==> config.mk <==
export PLATFORM = ihp-sg13g2
export DESIGN_NAME = error_supervisor_flat
export DESIGN_NICKNAME = d
export VERILOG_FILES = /design/src/rtl/error_supervisor_if.sv /design/src/rtl/error_supervisor.sv /design/src/flat_wrapper.sv
export SDC_FILE = /design/constraint.sdc
export NUM_CORES = 1
export LEC_CHECK = 0
export BUFFER_PORTS_ARGS = -buffer_cell sg13g2_buf_2
export CAP_MARGIN = 20
export CORE_ASPECT_RATIO = 2
export CORE_MARGIN = 20
export CORE_UTILIZATION = 45
export DETAILED_ROUTE_END_ITERATION = 12
export PLACE_DENSITY = 0.65
export RECOVER_POWER = 25
export SLEW_MARGIN = 25
export SYNTH_ARGS = -nofsm -noshare
export SYNTH_HDL_FRONTEND = slang
export SYNTH_SLANG_ARGS = --single-unit
==> constraint.sdc <==
create_clock -name iCLK -period 4.6 [get_ports iCLK]
set_input_delay 0.23 -clock iCLK [delete_from_list [all_inputs] [get_ports iCLK]]
set_output_delay 0.23 -clock iCLK [all_outputs]
set_load 0.005 [all_outputs]
==> src/rtl/error_supervisor_if.sv <==
// error_supervisor_if: bundles the error strobes and the status/reset outputs
// of the per-channel error supervisor.
// Optional ERROR_SUPERVISOR_LIFETIME_EN adds the lifetime counter signals.
interface error_supervisor_if #(
    parameter int CH_NUM = 3,
    parameter int CNT_W  = 16
);
    logic [CH_NUM-1:0]       iERR;
    logic                    oRST_RECEIVER;
    logic [CH_NUM*CNT_W-1:0] oERR_CNT;
    logic [CH_NUM-1:0]       oTRIP_CH;
    logic [15:0]             oTRIP_CNT;
    logic                    oBUSY;
`ifdef ERROR_SUPERVISOR_LIFETIME_EN
    logic                    iCLR_LIFE;
    logic [CH_NUM*32-1:0]    oLIFE_CNT;

    modport master (output iERR, output iCLR_LIFE,
                    input oRST_RECEIVER, input oERR_CNT, input oTRIP_CH,
                    input oTRIP_CNT, input oBUSY, input oLIFE_CNT);
    modport slave  (input iERR, input iCLR_LIFE,
                    output oRST_RECEIVER, output oERR_CNT, output oTRIP_CH,
                    output oTRIP_CNT, output oBUSY, output oLIFE_CNT);
`else
    modport master (output iERR,
                    input oRST_RECEIVER, input oERR_CNT, input oTRIP_CH,
                    input oTRIP_CNT, input oBUSY);
    modport slave  (input iERR,
                    output oRST_RECEIVER, output oERR_CNT, output oTRIP_CH,
                    output oTRIP_CNT, output oBUSY);
`endif
endinterface

==> src/rtl/error_supervisor.sv <==
// error_supervisor: per-channel leaky error counters for the BLVDS receive
// path. When any channel exceeds ERR_NUM the receiver gets a RST_LEN-clock
// reset pulse followed by a HOLDOFF-clock quiet period, then monitoring
// resumes. Optional macro ERROR_SUPERVISOR_LIFETIME_EN adds per-channel 32-bit
// lifetime error counters that ignore trips and decay.
module error_supervisor #(
    parameter int CH_NUM  = 3,
    parameter int CNT_W   = 16,
    parameter int ERR_NUM = 5,
    parameter int RST_LEN = 8,
    parameter int HOLDOFF = 64,
    parameter int WIN_LEN = 1024
) (
    input  logic               iCLK,
    input  logic               iRST,
    error_supervisor_if.slave  bus
);
    localparam int TMR_MAX = (RST_LEN > HOLDOFF) ? RST_LEN : HOLDOFF;
    localparam int TMR_W   = (TMR_MAX > 1) ? $clog2(TMR_MAX) : 1;
    localparam int PS_W    = (WIN_LEN > 1) ? $clog2(WIN_LEN) : 1;

    localparam logic [TMR_W-1:0] PULSE_LOAD = TMR_W'(RST_LEN - 1);
    localparam logic [TMR_W-1:0] HOLD_LOAD  = TMR_W'(HOLDOFF - 1);
    localparam logic [PS_W-1:0]  PS_LAST    = PS_W'(WIN_LEN - 1);
    localparam logic [CNT_W-1:0] CNT_MAX    = {CNT_W{1'b1}};
    localparam logic [CNT_W-1:0] THRESH     = CNT_W'(ERR_NUM);

    typedef enum logic [1:0] {
        ST_MONITOR = 2'd0,
        ST_PULSE   = 2'd1,
        ST_HOLDOFF = 2'd2
    } state_t;

    state_t             r_state;
    logic [TMR_W-1:0]   r_timer;
    logic [PS_W-1:0]    r_ps;
    logic [CH_NUM-1:0]  r_err;
    logic [CNT_W-1:0]   r_cnt [CH_NUM];
    logic               r_rst_rx;
    logic               r_busy;
    logic [CH_NUM-1:0]  r_trip_ch;
    logic [15:0]        r_trip_cnt;

    logic               w_tick;
    logic [CH_NUM-1:0]  w_over;
    logic [CH_NUM*CNT_W-1:0] w_err_cnt;

    // Register the raw error strobes; all counting works from this copy.
    always_ff @(posedge iCLK) begin
        if (iRST) begin
            r_err <= '0;
        end else begin
            r_err <= bus.iERR;
        end
    end

    // Free-running decay prescaler; wraps after WIN_LEN clocks in every state.
    always_ff @(posedge iCLK) begin
        if (iRST) begin
            r_ps <= '0;
        end else if (WIN_LEN <= 1) begin
            r_ps <= '0;
        end else if (r_ps == PS_LAST) begin
            r_ps <= '0;
        end else begin
            r_ps <= r_ps + PS_W'(1);
        end
    end

    assign w_tick = (WIN_LEN != 0) && (r_ps == PS_LAST);

    // Per-channel over-threshold flags and packed counter view.
    always_comb begin
        w_over    = '0;
        w_err_cnt = '0;
        for (int n = 0; n < CH_NUM; n++) begin
            w_over[n]                 = (r_cnt[n] > THRESH);
            w_err_cnt[n*CNT_W +: CNT_W] = r_cnt[n];
        end
    end

    // Supervisor FSM: counting, trip capture, reset pulse and hold-off timing.
    always_ff @(posedge iCLK) begin
        if (iRST) begin
            r_state    <= ST_MONITOR;
            r_timer    <= '0;
            r_rst_rx   <= 1'b0;
            r_busy     <= 1'b0;
            r_trip_ch  <= '0;
            r_trip_cnt <= 16'd0;
            for (int n = 0; n < CH_NUM; n++) begin
                r_cnt[n] <= '0;
            end
        end else begin
            case (r_state)
                ST_MONITOR: begin
                    if (|w_over) begin
                        r_state   <= ST_PULSE;
                        r_rst_rx  <= 1'b1;
                        r_busy    <= 1'b1;
                        r_trip_ch <= w_over;
                        r_timer   <= PULSE_LOAD;
                        if (r_trip_cnt != 16'hFFFF) begin
                            r_trip_cnt <= r_trip_cnt + 16'd1;
                        end
                        for (int n = 0; n < CH_NUM; n++) begin
                            r_cnt[n] <= '0;
                        end
                    end else begin
                        // An error and a decay tick together cancel out.
                        for (int n = 0; n < CH_NUM; n++) begin
                            if (r_err[n] && !w_tick) begin
                                if (r_cnt[n] != CNT_MAX) begin
                                    r_cnt[n] <= r_cnt[n] + CNT_W'(1);
                                end
                            end else if (!r_err[n] && w_tick && (r_cnt[n] != '0)) begin
                                r_cnt[n] <= r_cnt[n] - CNT_W'(1);
                            end
                        end
                    end
                end
                ST_PULSE: begin
                    if (r_timer == '0) begin
                        r_rst_rx <= 1'b0;
                        if (HOLDOFF > 0) begin
                            r_state <= ST_HOLDOFF;
                            r_timer <= HOLD_LOAD;
                        end else begin
                            r_state <= ST_MONITOR;
                            r_busy  <= 1'b0;
                        end
                    end else begin
                        r_timer <= r_timer - TMR_W'(1);
                    end
                end
                ST_HOLDOFF: begin
                    if (r_timer == '0) begin
                        r_state <= ST_MONITOR;
                        r_busy  <= 1'b0;
                    end else begin
                        r_timer <= r_timer - TMR_W'(1);
                    end
                end
                default: begin
                    r_state  <= ST_MONITOR;
                    r_timer  <= '0;
                    r_rst_rx <= 1'b0;
                    r_busy   <= 1'b0;
                end
            endcase
        end
    end

    assign bus.oRST_RECEIVER = r_rst_rx;
    assign bus.oERR_CNT      = w_err_cnt;
    assign bus.oTRIP_CH      = r_trip_ch;
    assign bus.oTRIP_CNT     = r_trip_cnt;
    assign bus.oBUSY         = r_busy;

`ifdef ERROR_SUPERVISOR_LIFETIME_EN
    logic [31:0]          r_life [CH_NUM];
    logic [CH_NUM*32-1:0] w_life;

    // Lifetime counters: count every registered error in every state.
    always_ff @(posedge iCLK) begin
        if (iRST || bus.iCLR_LIFE) begin
            for (int n = 0; n < CH_NUM; n++) begin
                r_life[n] <= 32'd0;
            end
        end else begin
            for (int n = 0; n < CH_NUM; n++) begin
                if (r_err[n] && (r_life[n] != 32'hFFFF_FFFF)) begin
                    r_life[n] <= r_life[n] + 32'd1;
                end
            end
        end
    end

    // Pack lifetime counters for the output bus.
    always_comb begin
        w_life = '0;
        for (int n = 0; n < CH_NUM; n++) begin
            w_life[n*32 +: 32] = r_life[n];
        end
    end

    assign bus.oLIFE_CNT = w_life;
`endif

endmodule

==> src/flat_wrapper.sv <==
// flat-port wrapper written by rule: the top's interface ports become plain ports
module error_supervisor_flat 
#(
    parameter int CH_NUM  = 3,
    parameter int CNT_W   = 16,
    parameter int ERR_NUM = 5,
    parameter int RST_LEN = 8,
    parameter int HOLDOFF = 64,
    parameter int WIN_LEN = 1024
)
  (iCLK, iRST, bus_iERR, bus_oRST_RECEIVER, bus_oERR_CNT, bus_oTRIP_CH, bus_oTRIP_CNT, bus_oBUSY);
  error_supervisor_if #(.CH_NUM(CH_NUM), .CNT_W(CNT_W)) bus_i ();
  input  logic iCLK;
  input  logic iRST;
  input wire logic [$bits(bus_i.iERR)-1:0] bus_iERR;
  output wire logic [$bits(bus_i.oRST_RECEIVER)-1:0] bus_oRST_RECEIVER;
  output wire logic [$bits(bus_i.oERR_CNT)-1:0] bus_oERR_CNT;
  output wire logic [$bits(bus_i.oTRIP_CH)-1:0] bus_oTRIP_CH;
  output wire logic [$bits(bus_i.oTRIP_CNT)-1:0] bus_oTRIP_CNT;
  output wire logic [$bits(bus_i.oBUSY)-1:0] bus_oBUSY;
  assign bus_i.iERR = bus_iERR;
  assign bus_oRST_RECEIVER = bus_i.oRST_RECEIVER;
  assign bus_oERR_CNT = bus_i.oERR_CNT;
  assign bus_oTRIP_CH = bus_i.oTRIP_CH;
  assign bus_oTRIP_CNT = bus_i.oTRIP_CNT;
  assign bus_oBUSY = bus_i.oBUSY;
  error_supervisor #(.CH_NUM(CH_NUM), .CNT_W(CNT_W), .ERR_NUM(ERR_NUM), .RST_LEN(RST_LEN), .HOLDOFF(HOLDOFF), .WIN_LEN(WIN_LEN)) u_core (.iCLK(iCLK), .iRST(iRST), .bus(bus_i));
endmodule
# [Word level (Yosys, flattened, before mapping)]
# Memory sizes are Yosys's and may differ from the RTL's.
# Cells that the tools add are included.
[totals] register_bits=42 latchBits=0 ram_bits=48 mem_bits_ro=0 in_bits=5 out_inout_bits=69 elab_cells=132 n_memories=1
[mem_list] memory="u_core.r_cnt" words=3 word_bits=16 rd=3 rd_clocked_by_memory_dff=0 write_ports=3 line="error_supervisor.sv:38" source="logic [CNT_W-1:0] r_cnt [CH_NUM];"
[classes] add_sub_neg=9 n_mul=0 div_mod_pow=0 magnitude_cmp=3 eq_ne=11 shift=0 muxes=63 n_bitwise=11 n_reduce_logical=26
[op_table] op="16-bit 2-to-1 mux" n=9
[op_table] op="16-bit by 1-bit adder with 16-bit output (second input constant)" n=4
[op_table] op="16-bit inequality test (second input constant)" n=4
[op_table] op="16-bit by 3-bit > comparator with 1-bit output (second input constant)" n=3
[op_table] op="16-bit nonzero test" n=3
[op_table] op="16-bit by 1-bit subtractor with 16-bit output (second input constant)" n=3
[op_table] op="1-bit 2-to-1 mux" n=44
[op_table] op="6-bit 2-to-1 mux" n=3
[op_table] op="6-bit case mux with 3 select lines" n=1
[op_table] op="3-bit AND reduction" n=4
[op_table] op="10-bit by 1-bit adder with 10-bit output (second input constant)" n=1
[op_table] op="10-bit equality test (second input constant)" n=1
[op_table] op="1-bit logical AND" n=9
[op_table] op="1-bit OR" n=9
[op_table] op="6-bit zero test" n=1
[op_table] op="2-bit 2-to-1 mux" n=3
[op_table] op="2-bit by 1-bit inequality test with 1-bit output (second input constant)" n=3
[op_table] op="1-bit case mux with 3 select lines" n=2
[op_table] op="2-bit case mux with 3 select lines" n=1
[op_table] op="6-bit by 1-bit subtractor with 6-bit output (second input constant)" n=1
[op_table] op="1-bit zero test" n=4
[op_table] op="2-bit AND reduction" n=2
[op_table] op="3-bit OR reduction" n=1
[op_table] op="2-bit by 1-bit equality test with 1-bit output (second input constant)" n=1
[op_table] op="5 further kinds" n=6

# [Depth between registers and ports, before layout]
# Gate-level depths: netlist of the first run.
[logic_depth] depth_word=10 ltp_mapped=9 depth_no_buf=6

# [Least setup slack after synthesis of the first run]
# No wires, ideal clock.
[synth_path] kind="reg-to-reg" startpoint="memory u_core.r_cnt[1][5]" endpoint="memory u_core.r_cnt[0][14]" setup_ns=0.117 t_arrival_ns=1.370 t_required_ns=4.483 setup_slack_ns=3.113 path_stages_with_launch=9 path_buffers=2 synth_period_minus_slack_ns=1.487 cell_sequence="dfrbpq_1 > nor4_2 > nand4_1 > nor4_2 > nand3_1 > and3_1 > buf_4 > buf_8 > and2_1"
[synth_lines] item="start, declared" line="error_supervisor.sv:38"

==> results.py, run 1 <==
metrics = {
    "floorplanning": {
        "row_count": 45,
        "taps": 0,
        "io_pins": 74,
        "initial_core_util_pct": 46.9,
        "dieArea_mm2": 0.0277,
        "die_h_um": 216,
        "core_area_mm2": 0.0149,
        "die_x_um": 128,
    },
    "timing": {
        "fmax_ghz": 0.464,
        "hold-worst-slack_ns": 0.0934,
        "relSlewSlack_pct": 80.9,
        "tightest_slew_ns": 0.480,
        "drv_fanout": 1,
        "hold_viol": 0,
        "slew_viol_final": 0,
        "fin_skew_ns": 0.00768,
        "finalSetupTns_ns": 0,
        "fin_crit_ns": 2.15,
        "setup_violations": 0,
        "final.period_utilization_pct": 46.8,
        "rsz0062_at_grt": "no",
    },
    "drt": {
        "drt-total-wl_um": 13600,
        "firstDrtPassIters": 4,
        "drc": 0,
        "ant_nets": 0,
        "wl_metal2_um": 7860,
        "num_vias": 3223,
        "first_iter_violations": 168,
        "wl_metal3_um": 5460,
        "dr_wl_metal4_um": 259,
        "viasPerCell": 5.66,
        "avgRoutedWirePerCell_um": 23.9,
    },
    "setup_path": {
        "crit_type": "reg2reg",
        "critPathMaxStageDelay_ns": 0.44,
        "reg2reg_slack_ns": 2.45,
        "slowest_stage": "nand4_1",
        "worst_r2r_endpoint": "u_core.r_cnt[0][4]",
        "crit_family": "simple AND/OR/NAND/NOR gates",
        "r2r_cells": 7,
        "r2r_start": "u_core.r_cnt[0][14]",
        "crit_chain": "nor4_1 -> and4_1 -> nand4_1 -> a21oi_2 -> and3_1 -> buf_1 -> and2_1",
        "cp-start-kind": "register",
        "arrival_ns": 2.33,
        "cp-end-kind": "register",
        "critPathMaxFanout": 8,
        "crit_buf_inv": 1,
        "worstPathRequired_ns": 4.77,
    },
    "clock_tree": {
        "clock_path_buffers": 2,
        "root_buffer": "buf_8",
        "cts_inserted_buffers": 17,
        "cts.clk_slew.worst_paths_ns": 0.03,
        "worst_skew_pair.late_latency_ns": 0.30,
        "cts_sinks": 77,
        "htreeDepth": 4,
        "cts-resized-gates": 0,
        "cts_tree": "done",
        "hold_buffers": 0,
        "postCtsSetupBuffers": 0,
    },
    "finish": {
        "drive_gt1_share_pct": 9.14,
        "n_antenna_cell": 0,
        "final_nets": 573,
        "fin_util_pct": 58.9,
        "area_delta_synth_final_pct": 25.7,
        "stdcell_area_mm2": 0.00881,
        "fillers": 837,
    },
    "pwr": {
        "pwr_density_cell_mw_per_mm2": 194,
        "power.leakage_nw": 422,
        "pwr-share-comb_pct": 2.6,
        "switching_power_w": 0.000254,
        "p_clk_share_pct": 43.2,
        "pwr-share-seq_pct": 54.2,
        "switching_share_pct": 14.8,
        "irDropWorstVdd_mv": 1.69,
        "power.internal_w": 0.00146,
    },
    "logic_synthesis": {
        "syn_inst": 410,
        "synth-compound-area-share_pct": 7.98,
        "synth-simple-area-share_pct": 27.4,
        "yosysWarnings": 1,
        "ys.flop_type": "dfrbpq_1",
        "synthXorXnorAreaFrac_pct": 4.35,
        "synth_comb_area_leader": "simple AND/OR/NAND/NOR gates",
        "synth-seq-area-share_pct": 53.9,
        "synth_mux_area_share_pct": 1.84,
        "syn_avg_cell_area_um2": 17.1,
        "syn_area_mm2": 0.00700,
        "synthDistinctLibCells": 32,
        "ys_ff_latch": 77,
    },
    "global_routing": {
        "overflow": 0,
        "grt_pass1_vias": 3194,
        "grt_pass1_wl_um": 21200,
        "grt_usage_pct": 6.93,
        "grt_max_degree": 17,
        "antenna_found_initial": 0,
    },
    "placement": {
        "io_buffers": 60,
        "dp_hpwl_um": 10700,
        "dpl-instance-area_mm2": 0.00809,
        "place.gp.congestion": 0.533,
    },
    "run_status": {
        "violations": "fanout limit",
        "status": "finished, violations left",
    },
    "worst_hold_path": {
        "hold_class": "in2reg",
        "holdPathStages": 2,
        "hold_path_end": "u_core.r_err[0]",
        "worst_hold_startpoint": "bus_iERR[0]",
    },
    "flow_run": {
        "maxCapViolations": 0,
    },
}
==> worst max path at each step <==
stage                                    from                  end  slack, ns  cells after the start
after floorplan            u_core.r_cnt[1][5]  u_core.r_cnt[0][14]       3.11                      8
after global placement    u_core.r_cnt[0][14]  u_core.r_cnt[1][11]       2.64                      7
after detailed placement  u_core.r_cnt[0][14]   u_core.r_cnt[0][4]       2.50                      7
after CTS                 u_core.r_cnt[0][14]   u_core.r_cnt[0][4]       2.46                      7
after global routing      u_core.r_cnt[0][14]   u_core.r_cnt[0][4]       2.21                      7
final                     u_core.r_cnt[0][14]   u_core.r_cnt[0][4]       2.45                      7
==> registers in the layout, indices dropped and copies added (netlist names) <==
signal	count
u_core.bus.oTRIP_CNT	16
u_core.bus.oRST_RECEIVER	1
u_core.r_cnt	35
u_core.r_ps	10
u_core.r_state	2
u_core.r_err	3
u_core.bus.oBUSY	1
u_core.bus.oTRIP_CH	3
u_core.r_timer	6
==> logic make-up after synthesis <==
group           Yosys count
simple gates            205
flops                    77
compound gates           56
buf+inv                  42
xor+xnor                 21
mux                       7
other cells               2
==> power groups by stage <==
stage | logic (W) | registers (W) | clock network [W]
after CTS | 0.0000426 | 0.000927 | 0.000753
after floorplan | 0.0000334 | 0.000933 | 0
after global routing | 0.0000504 | 0.000928 | 0.000780
final | 0.0000441 | 0.000927 | 0.000738
after global placement | 0.0000418 | 0.000935 | 0
after detailed placement | 0.0000424 | 0.000935 | 0
==> routing by layer <==
| metal | track usage (%) | share of wire, % | vias up |
|---|---|---|---|
| Metal1 | - | - | 1710 |
| Metal2 | 19.0 | 58 | 1458 |
| Metal3 | 9.54 | 40 | 55 |
| Metal4 | 0.114 | 1.9 | 0 |
| Metal5 | 0 | 0 | - |
==> Yosys cell counts (all sizes together), types with 2 or more instances <==
cell	instances	share of area, %
buf	28	3.3
dfrbpq	77	54
a22oi	5	0.77
nand4	18	2.8
nor3	20	2.6
inv	14	1.1
a21oi	20	2.7
nand3	23	3.0
mux2	7	1.8
or2	4	0.52
nor4	14	2.6
and3	3	0.54
xnor2	13	2.7
nand2	19	2.0
a21o	7	1.3
and4	10	2.1
xor2	8	1.7
o21ai	22	2.8
nand2b	6	0.78
a221oi	2	0.41
nor2b	13	1.7
nor2	38	3.9
and2	36	4.7
==> stage by stage <==
| step | cells | power, W | setup slack, ns |
|---|---|---|---|
| floorplan | 498 | 0.000966 | 3.11 |
| global placement | 549 | 0.000977 | 2.64 |
| detailed placement | 549 | 0.000978 | 2.50 |
| CTS | 569 | 0.00172 | 2.46 |
| global route | 569 | 0.00176 | 2.21 |
| finish | 569 | 0.00171 | 2.45 |
==> worst register-to-register path, delay by kind of cell, from the launching register on <==
| family | cells | stage delay, ns |
|---|---|---|
| flops | 1 | 0.20 |
| buf+inv | 1 | 0.20 |
| compound gates | 1 | 0.29 |
| simple gates | 5 | 1.33 |
==> layout make-up <==
type	instances	area (µm²)	area share, %
multi-input cells	289	2910	33.1
inverters	14	76.2	0.865
repair buffers	79	628	7.13
clock inverters	3	16.3	0.185
tie cells	90	653	7.42
clock buffers	17	749	8.51
flip-flops and latches	77	3770	42.8
==> cells in the final DEF, fill, tap and decap left out, types with 16 or more instances in the layout <==
cell	Yosys	final
buf_16	0	16
buf_1	24	49
dfrbpq_1	77	77
and2_1	36	36
nor2_1	38	38
a21oi_1	19	19
buf_2	2	30
inv_1	14	17
nand3_1	23	23
nand4_1	18	18
nand2_1	19	19
nor3_1	20	20
o21ai_1	22	22
tiehi	1	77
(Power assumes the default switching activity.)
==> run 2, diff against run 1 <==
--- a/config.mk
+++ b/config.mk
@@ -11,7 +11,7 @@
 export CORE_MARGIN = 20
 export CORE_UTILIZATION = 45
 export DETAILED_ROUTE_END_ITERATION = 12
-export PLACE_DENSITY = 0.65
+export PLACE_DENSITY = 0.68
 export RECOVER_POWER = 25
 export SLEW_MARGIN = 25
 export SYNTH_ARGS = -nofsm -noshare
==> constraint.sdc (replaced) <==
create_clock -name iCLK -period 1.9 [get_ports iCLK]
set_input_delay 0.095 -clock iCLK [delete_from_list [all_inputs] [get_ports iCLK]]
set_output_delay 0.095 -clock iCLK [all_outputs]
set_load 0.005 [all_outputs]
==> run 2 against run 1 <==
The run still ends with fanout limit unresolved. Register-to-register slack worse by 2.3 ns. Final area up 1.5%. Sequential share of layout area down 0.63 points. Utilization up 0.89 points. Via count up 2.8%. Die area unchanged. Clock skew about the same. Worst setup slack worse by 2.3 ns. Largest cell class unchanged.
==> results.py, run 2 (synthesis gave the netlist of run 1 again) <==
metrics = {
    "clock_tree": {
        "clock_path_buffers": 2,
        "cts.clk_slew.worst_paths_ns": 0.03,
        "cts_tree": "done",
        "worst_skew_pair.late_latency_ns": 0.30,
        "htreeDepth": 4,
        "postCtsSetupBuffers": 0,
        "cts_inserted_buffers": 17,
        "cts_sinks": 77,
        "root_buffer": "buf_8",
    },
    "floorplanning": {
        "taps": 0,
        "io_pins": 74,
        "dieArea_mm2": 0.0277,
        "die_h_um": 216,
        "initial_core_util_pct": 46.9,
        "core_area_mm2": 0.0149,
        "die_x_um": 128,
        "row_count": 45,
    },
    "global_routing": {
        "grt_max_degree": 17,
        "grt_usage_pct": 6.94,
        "grt_pass1_wl_um": 21300,
        "grt_pass1_vias": 3210,
        "antenna_found_initial": 0,
        "overflow": 0,
    },
    "setup_path": {
        "r2r_cells": 7,
        "arrival_ns": 1.90,
        "critPathMaxFanout": 6,
        "cp-start-kind": "register",
        "crit_type": "reg2reg",
        "worstPathRequired_ns": 2.08,
        "crit_path_start": "u_core.r_cnt[0][6]",
        "worst_r2r_endpoint": "u_core.r_cnt[1][5]",
        "cp-end-kind": "register",
        "r2r_start": "u_core.r_cnt[0][6]",
        "reg2reg_slack_ns": 0.18,
    },
    "finish": {
        "layout_common_cells": "dfrbpq_1 (77), tiehi (77), buf_1 (60)",
        "fin_util_pct": 59.8,
        "final_nets": 587,
        "n_antenna_cell": 0,
        "area_delta_synth_final_pct": 27.6,
        "top_register": "u_core.r_cnt",
        "largest_reg_flops": 35,
        "stdcell_area_mm2": 0.00894,
        "drive_gt1_share_pct": 9.09,
        "fillers": 805,
    },
    "drt": {
        "ant_nets": 0,
        "avgRoutedWirePerCell_um": 22.9,
        "viasPerCell": 5.68,
        "first_iter_violations": 145,
        "drc": 0,
        "num_vias": 3313,
        "dr.max_layer_used": "Metal4",
        "dr_wl_metal4_um": 614,
        "drt-total-wl_um": 13300,
        "wl_metal3_um": 5130,
        "wl_metal2_um": 7590,
        "firstDrtPassIters": 4,
    },
    "pwr": {
        "irDropWorstVdd_mv": 5.40,
        "power.leakage_nw": 423,
        "power_w": 0.00414,
        "pwr_density_cell_mw_per_mm2": 463,
    },
    "timing": {
        "setup_violations": 0,
        "final.period_utilization_pct": 90.3,
        "hold-worst-slack_ns": 0.135,
        "fin_crit_ns": 1.72,
        "relSlewSlack_pct": 86.2,
        "rsz0062_at_grt": "no",
        "finalSetupTns_ns": 0,
        "hold_viol": 0,
        "fin_skew_ns": 0.00777,
        "fmax_ghz": 0.583,
        "slew_viol_final": 0,
        "drv_fanout": 1,
        "tightest_slew_ns": 0.345,
    },
    "flow_run": {
        "maxCapViolations": 0,
    },
    "worst_hold_path": {
        "holdPathStages": 3,
        "hold_class": "in2reg",
        "hold_path_end": "u_core.r_cnt[1][3]",
        "worst_hold_startpoint": "iRST",
    },
    "placement": {
        "place.gp.congestion": 0.522,
        "dp_hpwl_um": 10700,
        "io_buffers": 60,
        "dpl-instance-area_mm2": 0.00818,
    },
    "run_status": {
        "status": "finished, violations left",
        "violations": "fanout limit",
    },
}
run 2: area by class of cell:
type                            instances  area, µm²  share of cell area (%)
Clock buffer                           17        749                    8.38
Clock inverter                          3       16.3                   0.183
Inverter                               14       76.2                   0.853
Multi-Input combinational cell        289       2910                    32.6
Sequential cell                        77       3770                    42.2
Tie cell                               90        653                    7.31
Timing Repair Buffer                   93        757                    8.47
run 2: worst max path at each step:
| stage | endpoint | slack (ns) | cells past startpoint |
|---|---|---|---|
| after floorplan | u_core.r_cnt[0][8] | 0.41 | 8 |
| after global placement | u_core.r_cnt[1][12] | 0.19 | 7 |
| after detailed placement | u_core.r_cnt[1][5] | 0.11 | 7 |
| after CTS | u_core.r_cnt[1][5] | 0.09 | 7 |
| after global routing | u_core.r_cnt[1][14] | 0.01 | 7 |
| final | u_core.r_cnt[1][5] | 0.18 | 7 |
run 2: worst max-delay path: stages, from the launching register on:
cell and delay (ns):
dfrbpq_1 0.20, nor4_1 0.24, and4_1 0.28, nand4_1 0.22, o21ai_1 0.18, nor2b_2 0.21
buf_1 0.16, and2_1 0.11
run 2: timing repair:
item,4_1_cts,5_1_grt
endpoints found under the hold margin,3,0
hold buffers,3,0
gates resized for setup,0,1
endpoints found under the setup margin,0,9
run 2: power by group:
| part | switching, W | total [W] | internal, W |
|---|---|---|---|
| combinational | 0.0000706 | 0.000113 | 0.0000421 |
| sequential | 0.0000214 | 0.00224 | 0.00222 |
| clock | 0.000517 | 0.00178 | 0.00126 |
| total | 0.000609 | 0.00414 | 0.00353 |
run 2: per-layer routing:
metal	up-vias	global-route usage [%]
Metal2	1463	19.5
Metal1	1744	-
Metal3	106	9.09
Metal5	-	0
Metal4	0	0.245
run 2: metrics by stage:
step	setup slack (ns)	instances
after floorplan	0.413	498
after global placement	0.186	560
after detailed placement	0.107	560
after CTS	0.0886	583
after global routing	0.0137	583
final	0.183	583
==> run 3, diff against run 2 <==
--- a/config.mk
+++ b/config.mk
@@ -6,11 +6,12 @@
 export NUM_CORES = 1
 export LEC_CHECK = 0
 export BUFFER_PORTS_ARGS = -buffer_cell sg13g2_buf_2
-export CAP_MARGIN = 20
+export CAP_MARGIN = 40
 export CORE_ASPECT_RATIO = 2
 export CORE_MARGIN = 20
 export CORE_UTILIZATION = 45
 export DETAILED_ROUTE_END_ITERATION = 12
+export MAX_ROUTING_LAYER = Metal4
 export PLACE_DENSITY = 0.68
 export RECOVER_POWER = 25
 export SLEW_MARGIN = 25
==> run 3 against run 2 <==
Critical endpoint unchanged. Worst hold slack worse by 0.049 ns. Clock skew grew 0.0023 ns. Final cell count stayed put. The run still ends with fanout limit unresolved. Register-to-register slack lost 0.02 ns. Non-clock buffer count unchanged.
==> results.py, run 3 (synthesis gave the netlist of run 1 again) <==
metrics = {
    "run_status": {
        "status": "finished, violations left",
        "violations": "fanout limit",
    },
    "clock_tree": {
        "root_buffer": "buf_8",
        "cts_sinks": 77,
        "worst_skew_pair.late_latency_ns": 0.30,
        "clock_path_buffers": 2,
        "cts.clk_slew.worst_paths_ns": 0.03,
        "htreeDepth": 4,
        "cts_inserted_buffers": 17,
        "cts_tree": "done",
    },
    "pwr": {
        "power.leakage_nw": 423,
        "pwr-share-seq_pct": 54.3,
        "pwr_density_cell_mw_per_mm2": 463,
        "switching_power_w": 0.000609,
        "p_clk_share_pct": 43.0,
        "power.internal_w": 0.00353,
        "power_w": 0.00414,
        "switching_share_pct": 14.7,
        "irDropWorstVdd_mv": 5.40,
        "pwr-share-comb_pct": 2.7,
    },
    "timing": {
        "setup_violations": 0,
        "finalSetupTns_ns": 0,
        "hold_viol": 0,
        "tightest_slew_ns": 0.357,
        "fin_crit_ns": 1.74,
        "relSlewSlack_pct": 85.7,
        "setup_ws_ns": 0.163,
        "fin_skew_ns": 0.0100,
        "slew_viol_final": 0,
        "rsz0062_at_grt": "no",
        "drv_fanout": 1,
        "final.period_utilization_pct": 91.4,
        "fmax_ghz": 0.576,
    },
    "setup_path": {
        "cp-start-kind": "register",
        "crit_path_start": "u_core.r_cnt[0][6]",
        "crit_type": "reg2reg",
        "arrival_ns": 1.92,
        "worstPathRequired_ns": 2.08,
        "cp-end-kind": "register",
        "r2r_start": "u_core.r_cnt[0][6]",
        "critPathMaxFanout": 6,
    },
    "finish": {
        "area_delta_synth_final_pct": 27.7,
        "drive_gt1_share_pct": 9.43,
        "n_antenna_cell": 0,
        "final_nets": 587,
        "largest_reg_flops": 35,
        "top_register": "u_core.r_cnt",
        "stdcell_count": 583,
        "layout_common_cells": "dfrbpq_1 (77), tiehi (77), buf_1 (58)",
        "fillers": 803,
        "stdcell_area_mm2": 0.00894,
    },
    "drt": {
        "viasPerCell": 5.60,
        "avgRoutedWirePerCell_um": 22.9,
        "first_iter_violations": 183,
        "firstDrtPassIters": 4,
        "ant_nets": 0,
        "drc": 0,
        "drt-total-wl_um": 13300,
        "num_vias": 3266,
    },
    "placement": {
        "place_worst_setup_slack_ns": 0.107,
        "dpl-instance-area_mm2": 0.00818,
        "dp_hpwl_um": 10700,
        "place.gp.congestion": 0.647,
        "io_buffers": 60,
        "placed_cells": 560,
    },
    "global_routing": {
        "metal2_usage_pct": 19.2,
        "grt_pass1_vias": 3231,
        "use_metal3_pct": 9.23,
        "top_usage_layer": "Metal2",
        "grt_usage_pct": 9.55,
        "antenna_found_initial": 0,
        "grt_pass1_wl_um": 21400,
        "overflow": 0,
        "grt_max_degree": 17,
        "grtUsagemetal4_pct": 0.277,
    },
    "flow_run": {
        "maxCapViolations": 0,
    },
    "floorplanning": {
        "initial_core_util_pct": 46.9,
        "io_pins": 74,
        "taps": 0,
        "die_x_um": 128,
        "row_count": 45,
        "dieArea_mm2": 0.0277,
        "die_h_um": 216,
        "core_area_mm2": 0.0149,
    },
    "worst_hold_path": {
        "worst_hold_startpoint": "iRST",
        "hold_class": "in2reg",
    },
}
[run 3: cell type report]
cell class	count	area, µm²	area share, %
Sequential cell	77	3770	42.2
Multi-Input combinational cell	289	2910	32.6
Timing Repair Buffer	93	760	8.50
Clock buffer	17	749	8.38
Tie cell	90	653	7.31
Inverter	14	76.2	0.852
Clock inverter	3	16.3	0.183
[run 3: path summary, 6_finish.rpt]
check                        end  slack [ns]  cells after the start
max reg2reg   u_core.r_cnt[1][5]        0.16                      7
min reg2reg  u_core.r_cnt[1][11]        0.28                      1
min           u_core.r_cnt[1][3]        0.09                      3
max           u_core.r_cnt[1][5]        0.16                      7
[run 3: power by group through the flow]
stage | combinational, W | clock, W | sequential, W
finish | 0.000113 | 0.00178 | 0.00225
CTS | 0.000109 | 0.00181 | 0.00224
floorplan | 0.0000808 | 0 | 0.00226
detailed placement | 0.000105 | 0 | 0.00226
global placement | 0.000103 | 0 | 0.00226
global route | 0.000128 | 0.00187 | 0.00225
[run 3: timing repair]
action / 4_1_cts / 5_1_grt
setup buffers: 0 / 0
setup endpoints to repair: 0 / 9
hold endpoints to repair: 3 / 0
hold buffers: 3 / 0
resized for setup: 0 / 1
[run 3: layer usage]
layer,up-vias,part of all wire (%),wire length [µm]
Metal1,1744,-,-
Metal2,1428,57,7610
Metal3,94,38,5130
Metal4,0,4.4,591
Metal5,-,0,0
[run 3: through the flow]
stage,utilization (%),hold WS (ns)
2_1_floorplan,-,0.185
3_3_place_gp,54.7,0.257
3_5_place_dp,54.7,0.255
4_1_cts,60.2,0.126
5_1_grt,59.8,0.0900
6_report,59.8,0.0858
[run 3: worst max-delay path: stages (launching register included)]
cell and delay (ns):
dfrbpq_1 0.20, nor4_1 0.25, and4_1 0.28, nand4_1 0.23, o21ai_1 0.18, nor2b_2 0.21
buf_1 0.16, and2_1 0.11
